<file path="src/rtl/uart_cmd_pkg.sv">
// Shared definitions for the UART command sequencer: command codes, FSM states,
// response constants and err_flags bit positions.
package uart_cmd_pkg;

    localparam logic [7:0] CMD_CSR_WR   = 8'h00;
    localparam logic [7:0] CMD_CSR_RD   = 8'h10;
    localparam logic [7:0] CMD_BUF_WR_A = 8'h20;
    localparam logic [7:0] CMD_BUF_WR_B = 8'h30;
    localparam logic [7:0] CMD_START    = 8'h50;
    localparam logic [7:0] CMD_STATUS   = 8'h70;

    localparam int PKT_BYTES = 7;

    localparam logic [7:0]  ACK_OK  = 8'hA5;
    localparam logic [7:0]  ACK_ERR = 8'hEE;
    localparam logic [31:0] BAD_RD  = 32'hDEADBEEF;

    localparam int ERR_ILLEGAL = 0;
    localparam int ERR_TIMEOUT = 1;
    localparam int ERR_OVERRUN = 2;

    typedef enum logic [2:0] {
        IDLE,
        COLLECT,
        EXEC,
        RD_WAIT,
        TX
    } state_t;

endpackage

</file>
<file path="src/rtl/uart_cmd_resp_ser.sv">
// Serializes a 1..4 byte response word LSB-first onto a valid/ready byte stream;
// done pulses combinationally with the handshake of the final byte.
module uart_cmd_resp_ser (
    input  logic        clk,
    input  logic        rst_n,
    input  logic        load,
    input  logic [31:0] word,
    input  logic [2:0]  nbytes,
    output logic [7:0]  tx_data,
    output logic        tx_valid,
    input  logic        tx_ready,
    output logic        done
);

    logic [31:0] shreg;
    logic [2:0]  remaining;

    always_ff @(posedge clk or negedge rst_n) begin
        if (!rst_n) begin
            shreg     <= '0;
            remaining <= '0;
        end else if (load) begin
            shreg     <= word;
            remaining <= nbytes;
        end else if (tx_valid && tx_ready) begin
            shreg     <= shreg >> 8;
            remaining <= remaining - 3'd1;
        end
    end

    assign tx_valid = (remaining != 3'd0);
    assign tx_data  = tx_valid ? shreg[7:0] : 8'h00;
    assign done     = tx_valid && tx_ready && (remaining == 3'd1);

endmodule

</file>
<file path="src/rtl/uart_cmd_ctrl.sv">
// Host command sequencer: assembles 7-byte UART packets and dispatches CSR, buffer,
// START and STATUS operations. Define UART_CMD_ACK_EN to acknowledge write-type packets.
module uart_cmd_ctrl
    import uart_cmd_pkg::*;
#(
    parameter int BUF_AW       = 6,
    parameter int CSR_AW       = 8,
    parameter int BYTE_TIMEOUT = 50000
) (
    input  logic              clk,
    input  logic              rst_n,
    input  logic [7:0]        rx_data,
    input  logic              rx_valid,
    output logic [7:0]        tx_data,
    output logic              tx_valid,
    input  logic              tx_ready,
    output logic              csr_wr_en,
    output logic              csr_rd_en,
    output logic [CSR_AW-1:0] csr_addr,
    output logic [31:0]       csr_wdata,
    input  logic [31:0]       csr_rdata,
    output logic              a_wr_en,
    output logic              b_wr_en,
    output logic [BUF_AW-1:0] buf_addr,
    output logic [31:0]       buf_wdata,
    output logic              start_pulse,
    input  logic              core_busy,
    input  logic              core_done,
    output logic [2:0]        err_flags
);

    localparam int TW = $clog2(BYTE_TIMEOUT + 1);

    state_t        state, state_nxt;
    logic [2:0]    byte_cnt;
    logic [7:0]    cmd;
    logic [15:0]   addr;
    logic [31:0]   data;
    logic [TW-1:0] tmo_cnt;
    logic          done_sticky;

    logic        csr_bad, buf_bad, tmo_hit, overrun_hit;
    logic        exec_illegal, start_ok, status_clr;
    logic [2:0]  err_set;
    logic        ser_load, ser_done;
    logic [31:0] ser_word;
    logic [2:0]  ser_nbytes;

    assign csr_addr  = addr[CSR_AW-1:0];
    assign buf_addr  = addr[BUF_AW-1:0];
    assign csr_wdata = data;
    assign buf_wdata = data;

    always_comb begin
        csr_bad     = (addr >> CSR_AW) != '0;
        buf_bad     = (addr >> BUF_AW) != '0;
        tmo_hit     = (state == COLLECT) && !rx_valid && (tmo_cnt == TW'(BYTE_TIMEOUT - 1));
        overrun_hit = rx_valid && (state == EXEC || state == RD_WAIT || state == TX);
    end

    always_comb begin
        state_nxt    = state;
        csr_wr_en    = 1'b0;
        csr_rd_en    = 1'b0;
        a_wr_en      = 1'b0;
        b_wr_en      = 1'b0;
        start_pulse  = 1'b0;
        exec_illegal = 1'b0;
        start_ok     = 1'b0;
        status_clr   = 1'b0;
        ser_load     = 1'b0;
        ser_word     = '0;
        ser_nbytes   = '0;
        case (state)
            IDLE: begin
                if (rx_valid) state_nxt = COLLECT;
            end
            COLLECT: begin
                if (rx_valid && byte_cnt == 3'(PKT_BYTES - 1)) state_nxt = EXEC;
                else if (tmo_hit)                              state_nxt = IDLE;
            end
            EXEC: begin
                state_nxt = IDLE;
                case (cmd)
                    CMD_CSR_WR: begin
                        exec_illegal = csr_bad;
                        csr_wr_en    = !csr_bad;
                    end
                    CMD_CSR_RD: begin
                        exec_illegal = csr_bad;
                        csr_rd_en    = !csr_bad;
                        state_nxt    = RD_WAIT;
                    end
                    CMD_BUF_WR_A: begin
                        exec_illegal = buf_bad;
                        a_wr_en      = !buf_bad;
                    end
                    CMD_BUF_WR_B: begin
                        exec_illegal = buf_bad;
                        b_wr_en      = !buf_bad;
                    end
                    CMD_START: begin
                        exec_illegal = core_busy;
                        start_ok     = !core_busy;
                        start_pulse  = !core_busy;
                    end
                    CMD_STATUS: begin
                        // Snapshot reflects flags before this cycle's clear and sets
                        status_clr = 1'b1;
                        ser_load   = 1'b1;
                        ser_word   = {26'b0, err_flags, done_sticky, core_busy};
                        ser_nbytes = 3'd4;
                        state_nxt  = TX;
                    end
                    default: exec_illegal = 1'b1;
                endcase
`ifdef UART_CMD_ACK_EN
                if (cmd != CMD_CSR_RD && cmd != CMD_STATUS) begin
                    ser_load   = 1'b1;
                    ser_word   = {24'b0, (exec_illegal ? ACK_ERR : ACK_OK)};
                    ser_nbytes = 3'd1;
                    state_nxt  = TX;
                end
`endif
            end
            RD_WAIT: begin
                ser_load   = 1'b1;
                ser_word   = csr_bad ? BAD_RD : csr_rdata;
                ser_nbytes = 3'd4;
                state_nxt  = TX;
            end
            TX: begin
                if (ser_done) state_nxt = IDLE;
            end
            default: state_nxt = IDLE;
        endcase
    end

    always_ff @(posedge clk or negedge rst_n) begin
        if (!rst_n) begin
            state    <= IDLE;
            byte_cnt <= '0;
            cmd      <= '0;
            addr     <= '0;
            data     <= '0;
            tmo_cnt  <= '0;
        end else begin
            state <= state_nxt;
            if (state == COLLECT && !rx_valid) tmo_cnt <= tmo_cnt + TW'(1);
            else                               tmo_cnt <= '0;
            if (rx_valid && state == IDLE) begin
                cmd      <= rx_data;
                byte_cnt <= 3'd1;
            end else if (rx_valid && state == COLLECT) begin
                // Bytes arrive LSB-first, so shift each new byte in from the top
                byte_cnt <= byte_cnt + 3'd1;
                if (byte_cnt < 3'd3) addr <= {rx_data, addr[15:8]};
                else                 data <= {rx_data, data[31:8]};
            end
        end
    end

    always_comb begin
        err_set              = '0;
        err_set[ERR_ILLEGAL] = exec_illegal;
        err_set[ERR_TIMEOUT] = tmo_hit;
        err_set[ERR_OVERRUN] = overrun_hit;
    end

    always_ff @(posedge clk or negedge rst_n) begin
        if (!rst_n) begin
            err_flags   <= '0;
            done_sticky <= 1'b0;
        end else begin
            err_flags   <= (status_clr ? 3'b000 : err_flags) | err_set;
            done_sticky <= core_done | (done_sticky & !start_ok);
        end
    end

    uart_cmd_resp_ser u_ser (
        .clk      (clk),
        .rst_n    (rst_n),
        .load     (ser_load),
        .word     (ser_word),
        .nbytes   (ser_nbytes),
        .tx_data  (tx_data),
        .tx_valid (tx_valid),
        .tx_ready (tx_ready),
        .done     (ser_done)
    );

endmodule

</file>
<file path="config.mk">
export PLATFORM = asap7
export DESIGN_NAME = uart_cmd_ctrl
export DESIGN_NICKNAME = d
export VERILOG_FILES = /design/src/rtl/uart_cmd_pkg.sv /design/src/rtl/uart_cmd_resp_ser.sv /design/src/rtl/uart_cmd_ctrl.sv
export SDC_FILE = /design/constraint.sdc
export NUM_CORES = 1
export LEC_CHECK = 0
export BUFFER_PORTS_ARGS = -buffer_cell BUFx4_ASAP7_75t_R
export CORE_ASPECT_RATIO = 0.9
export CORE_MARGIN = 1
export CORE_UTILIZATION = 51
export CORNER = BC
export CTS_CLUSTER_DIAMETER = 30
export DETAILED_ROUTE_END_ITERATION = 16
export PLACE_DENSITY = 0.83
export RECOVER_POWER = 50
export SKIP_LAST_GASP = 1
export SLEW_MARGIN = 20
export SYNTH_ARGS = -nofsm -noshare
export SYNTH_HDL_FRONTEND = slang
export SYNTH_SLANG_ARGS = --single-unit
</file>
<file path="constraint.sdc">
# times in ps, capacitances in fF
create_clock -name clk -period 552 [get_ports clk]
set_input_delay 55.2 -clock clk [delete_from_list [all_inputs] [get_ports clk]]
set_output_delay 55.2 -clock clk [all_outputs]
set_load 2 [all_outputs]
</file>
# Yosys cells after proc, flatten, opt, wreduce, memory -nomap -nowiden
# Index checks and enable logic that the tools add are counted.
[word_totals] ff_bits=117 in_bits=46 wordCells=96
[classes] addsub=3 order_cmp=1 eq_ne=15 mux=35 bitwise=5 reduce_logical=27
[ops] cell="$mux 32" n=3
[ops] cell="$pmux 32 s2" n=1
[ops] cell="$reduce_bool 16->1" n=2
[ops] cell="$mux 3" n=10
[ops] cell="$add 16x1->16 const B" n=1
[ops] cell="$eq 16x16->1 const B" n=1
[ops] cell="$eq 8x6->1 const B" n=2
[ops] cell="$eq 8x7->1 const B" n=2
[ops] cell="$mux 16" n=1
[ops] cell="$pmux 3 s5" n=1
[ops] cell="$mux 1" n=13
[ops] cell="$pmux 3 s2" n=2
[ops] cell="$reduce_and 3->1" n=3
[ops] cell="$eq 8x5->1 const B" n=1
[ops] cell="$logic_and 1x1->1" n=8
[ops] cell="$logic_not 8->1" n=1
[ops] cell="$mux 8" n=1
[ops] cell="$eq 3x1->1 const B" n=2
[ops] cell="$eq 3x2->1 const B" n=2
[ops] cell="$eq 3x3->1 const B" n=2
[ops] cell="$logic_not 1->1" n=5
[ops] cell="$mux 5" n=1
[ops] cell="$ne 2x2->1 const B" n=2
[ops] cell="$pmux 1 s4" n=1
[ops] cell="other kinds (14)" n=18

# Logic depth before layout (Yosys ltp)
[depth] word_depth=6 mapped_depth=9

# Modules after synthesis
# From an unflattened synthesis, not the netlist that was laid out.
[hier_totals] hier_cells=654 hier_area_um2=91.796
[by_module_without_submodules] module="uart_cmd_ctrl" n_inst=1 cells_each=471 area_each_um2=63.277
[by_module_without_submodules] module="uart_cmd_resp_ser" n_inst=1 cells_each=183 area_each_um2=28.518

# Worst setup path before layout
# No wires, ideal clock.
[synth_path] path_kind="register to register" startpoint="register tmo_cnt[0]" endpoint="register tmo_cnt[15]" setup_ps=14.6 arrival_time_ps=216.7 path_slack_ps=320.7 stages_incl_launch_ff=6 path_buffers=0 path_cell_list="DFFASRHQNx1 OR5x1 OR5x1 OR5x1 XOR2x2 AND2x2"
[synth_via] elab_chain_cells=2
[synth_rtl] element="start, declared" line="uart_cmd_ctrl.sv:39" rtl="logic [TW-1:0] tmo_cnt;"
[synth_rtl] element="start signal, assigned" line="uart_cmd_ctrl.sv:149" rtl="if (state == COLLECT && !rx_valid) tmo_cnt <= tmo_cnt + TW'(1);"
[synth_rtl] element="$add 16x1->16" line="uart_cmd_ctrl.sv:149"
[synth_rtl] element="$mux 16" line="uart_cmd_ctrl.sv:149"
# Every way passes these cells.
# A chain may end at the register's enable or synchronous reset.

# Final worst setup path
[layout_path] startpoint="register u_ser.remaining[0]" endpoint="register u_ser.shreg[24]"
[layout_via] elab_chain_cells=3
[layout_rtl] element="start, declared" line="uart_cmd_resp_ser.sv:16" rtl="logic [2:0] remaining;"
[layout_rtl] element="start signal, assigned" line="uart_cmd_resp_ser.sv:24" rtl="remaining <= nbytes;"
[layout_rtl] element="start signal, assigned" line="uart_cmd_resp_ser.sv:27" rtl="remaining <= remaining - 3'd1;"
[layout_rtl] element="$reduce_bool 3->1" line="uart_cmd_resp_ser.sv:31" rtl="assign tx_valid = (remaining != 3'd0);"
[layout_rtl] element="$logic_and 1x1->1" line="uart_cmd_resp_ser.sv:25" rtl="end else if (tx_valid && tx_ready) begin"
[layout_rtl] element="$reduce_bool 2->1 (no line)"
[layout_rtl] element="end signal, assigned" line="uart_cmd_resp_ser.sv:23" rtl="shreg <= word;"
[layout_rtl] element="end signal, assigned" line="uart_cmd_resp_ser.sv:26" rtl="shreg <= shreg >> 8;"
[layout_rtl] element="end, declared" line="uart_cmd_resp_ser.sv:15" rtl="logic [31:0] shreg;"
# Every way passes these cells.

==> load_flow_metrics.sql <==
INSERT INTO impl_metrics (metric_group, metric, value, unit) VALUES
('place', 'pre_cts_slack', '226.4', 'ps'),
('critical_path', 'path_cells', 'AND3x1 > INVx1 > AND2x2 > AOI211x1 > BUFx3 > AO32x1', ''),
('sta', 'maximum_frequency_from_static_timing_analysis', '3.012', 'GHz'),
('critical_path', 'crit_path_max_incr_delay', '59', 'ps'),
('global_routing', 'number_of_global_route_vias_before_repair', '5894', ''),
('clock_network', 'htreeDepth', '4', ''),
('critical_path', 'crit_path_max_fanout', '28', ''),
('routing', 'drc_errors', '0', ''),
('critical_path', 'path_buf_inv', '2', ''),
('synthesis', 'synth-async-reset-ratio', '100.0', '%'),
('place', 'placement.io_buffers', '140', ''),
('layout', 'multi_input_comb_area', '33.97', 'sq um'),
('floorplan', 'io-pin-count', '141', ''),
('sta', 'finalWorstPathRequiredPeriod', '332.0', 'ps'),
('floorplan', 'placeableCoreArea', '166.6', 'sq um'),
('pwr', 'netSwitchingFraction', '35.80', '%'),
('routing', 'detailed_route_wire_length', '1.772', 'mm'),
('floorplan', 'core.rowCount', '45', ''),
('synthesis', 'synth_seq_area_share', '50.88', '%'),
('floorplan', 'fp.dieArea', '227.3', 'sq um'),
('pwr', 'power.combinational.fraction', '45.4', '%'),
('routing', 'routed_wire_per_std_cell', '1.945', 'um'),
('place', 'place.detailed.hpwl', '1.273', 'mm'),
('routing', 'initialDrtViolationCount', '190', ''),
('sta', 'maxSlewHeadroom', '31.21', '%'),
('layout', 'antenna_cells', '0', ''),
('clock_network', 'clk_path_buf_depth', '2', ''),
('critical_path', 'cp_data_required_time', '597', 'ps'),
('synthesis', 'ys_dominant_reg_cell', 'DFFASRHQNx1', ''),
('floorplan', 'die_h', '14.40', 'um'),
('critical_path', 'crit_path_top_delay_cell', 'AOI211x1', ''),
('sta', 'finalHoldViolations', '0', ''),
('routing', 'routed-via-count', '6287', ''),
('pwr', 'static-leakage-power', '0.05620', 'uW'),
('sta', 'timing.setup.tns', '0', 'ps'),
('sta', 'final_critical_path_setup_slack', '220.0', 'ps'),
('clock_network', 'cts_num_sinks', '117', ''),
('sta', 'worst_clock_skew', '5.736', 'ps'),
('critical_path', 'timing.setup.critical_path_class', 'flip-flop to flip-flop', ''),
('synthesis', 'syn_area', '87.17', 'sq um'),
('global_routing', 'grtUsageTotal', '9.814', '%'),
('clock_network', 'worst_skew_pair_latency', '64', 'ps'),
('critical_path', 'cpLargestDelayFamily', 'compound AO/OA/AOI/OAI gates', ''),
('sta', 'grt_setup_unrepaired', 'false', ''),
('pwr', 'intPower', '1100', 'uW'),
('place', 'gp_routability_congestion', '0.5654', ''),
('synthesis', 'synth.ff_latch_count', '117', ''),
('sta', 'slew_violations', '0', ''),
('synthesis', 'syn-instance-count', '606', ''),
('routing', 'avgViaCountPerCell', '6.901', ''),
('pwr', 'vdd.ir_drop.worst', '4.022', 'mV'),
('pwr', 'power.clock.fraction', '21.6', '%'),
('clock_network', 'cts.repair_timing.setup_buffer_count', '0', ''),
('pwr', 'p_per_area', '15680', 'mW/mm^2'),
('pwr', 'power.net_switching', '613.6', 'uW'),
('routing', 'first_pass_iters', '4', ''),
('synthesis', 'syn_avg_cell_area', '0.1439', 'sq um'),
('sta', 'setup_viol', '0', ''),
('routing', 'detail-route-antenna-nets', '0', ''),
('critical_path', 'cp_data_arrival_time', '377', 'ps'),
('floorplan', 'die-width', '15.78', 'um'),
('layout', 'sequential_cell_area', '44.35', 'sq um'),
('sta', 'final.hold.worst_slack', '9.864', 'ps'),
('clock_network', 'clk_root_buffer_cell', 'BUFx4', ''),
('layout', 'final_nets', '854', ''),
('run_status', 'outcome', 'complete, no violations', ''),
('floorplan', 'floorplan.initialDensity', '52.31', '%'),
('layout', 'layout_stage_area_growth_over_the_synthesis_result', '25.37', '%'),
('global_routing', 'grt_overflow', '0', ''),
('pwr', 'total_power', '1714', 'uW'),
('min_path', 'hold_path.class', 'input pin to flip-flop', '');
[worst reg2reg max path, stage by stage (launching register included)]
cell and delay, ps:
DFFASRHQNx1 53, AND3x1 50, INVx1 20, AND2x2 38, AOI211x1 61, BUFx3 53, AO32x1 41
[sequential cells by signal, indices dropped and copies added, names as in the netlist]
register and flops:
state 3, u_ser.remaining 3, err_flags 3, u_ser.shreg 32, cmd 8, addr 16, done_sticky 1, buf_wdata 32
tmo_cnt 16, byte_cnt 3
[layer usage]
metal / up-vias / wire, um / GRT usage [%]
M7: - / 0 / 0
M6: 0 / 0 / 0
M5: 0 / 83 / 3.915
M4: 118 / 201 / 3.528
M3: 490 / 870 / 19.08
M2: 3396 / 617 / 21.93
M1: 2283 / - / -
[cell usage in the layout (no fill, tap or decap), types with 8 or more instances in the layout]
cell type / count
BUFx4: 140
AND3x1: 24
OAI21x1: 17
OR3x1: 32
AOI22x1: 22
NOR2x1: 33
NAND2x1: 31
DFFASRHQNx1: 117
TIEHIx1: 117
AND2x2: 19
OA21x2: 52
INVx1: 73
BUFx10: 16
AO21x1: 57
AND4x1: 8
[final timing paths]
path,to,cells after the start,start,slack [ps]
hold reg to reg,u_ser.shreg[17],1,u_ser.shreg[17],39
hold / removal,done_sticky,3,core_done,10
min in group asynchronous,u_ser.shreg[31],1,rst_n,22
setup reg to reg,u_ser.shreg[24],6,u_ser.remaining[0],220
setup / recovery,u_ser.shreg[24],6,u_ser.remaining[0],220
max in group asynchronous,tmo_cnt[10],2,rst_n,366
[power by group through the flow]
stage          combinational, uW  clock, uW  sequential [uW]
3_5_place_dp                 777          0              572
3_3_place_gp                 768          0              568
4_1_cts                      781        372              566
5_1_grt                      813        383              572
2_1_floorplan                582          0              554
6_report                     778        370              566
[logic make-up after synthesis]
family | count (synthesis) | share of synthesized area, %
compound gates | 160 | 19.67
flops | 117 | 50.88
other cells | 1 | 0.05018
simple gates | 173 | 18.20
buf+inv | 149 | 10.10
xor+xnor | 6 | 1.104
[per-stage QoR]
stage                     instance area (sq um)  std cells
after floorplan                           92.25        722
after global placement                    103.7        878
after detailed placement                  103.7        878
after CTS                                 109.2        910
after global routing                      109.3        911
final                                     109.3        911
[cell type report]
cell class | instances | area share, %
clock inverter | 12 | 1.387
tap | 90 | 2.401
timing repair buffer | 143 | 13.27
sequential | 117 | 40.58
clock buffer | 20 | 3.669
inverter | 73 | 2.922
multi-input combinational | 339 | 31.08
tie | 117 | 4.682
[synth_stat cells (3+ instances only)]
cell | number | area share (%)
DFFASRHQNx1 | 117 | 51
INVx1 | 73 | 3.7
BUFx2 | 71 | 5.9
AO21x1 | 57 | 5.7
OA21x2 | 52 | 6.1
NOR2x1 | 33 | 3.3
OR3x1 | 32 | 3.2
NAND2x1 | 31 | 3.1
AND3x1 | 24 | 2.4
AOI22x1 | 22 | 3.7
AND2x2 | 19 | 1.9
OAI21x1 | 17 | 2.3
AND4x1 | 8 | 0.94
AND5x1 | 7 | 0.94
BUFx3 | 5 | 0.50
OR2x2 | 5 | 0.50
OR5x1 | 4 | 0.54
XNOR2x2 | 4 | 0.74
AO221x1 | 3 | 0.50
AO32x1 | 3 | 0.40
OR3x4 | 3 | 0.45
OR4x1 | 3 | 0.35
Note: power is estimated with default switching activity, not from simulation.
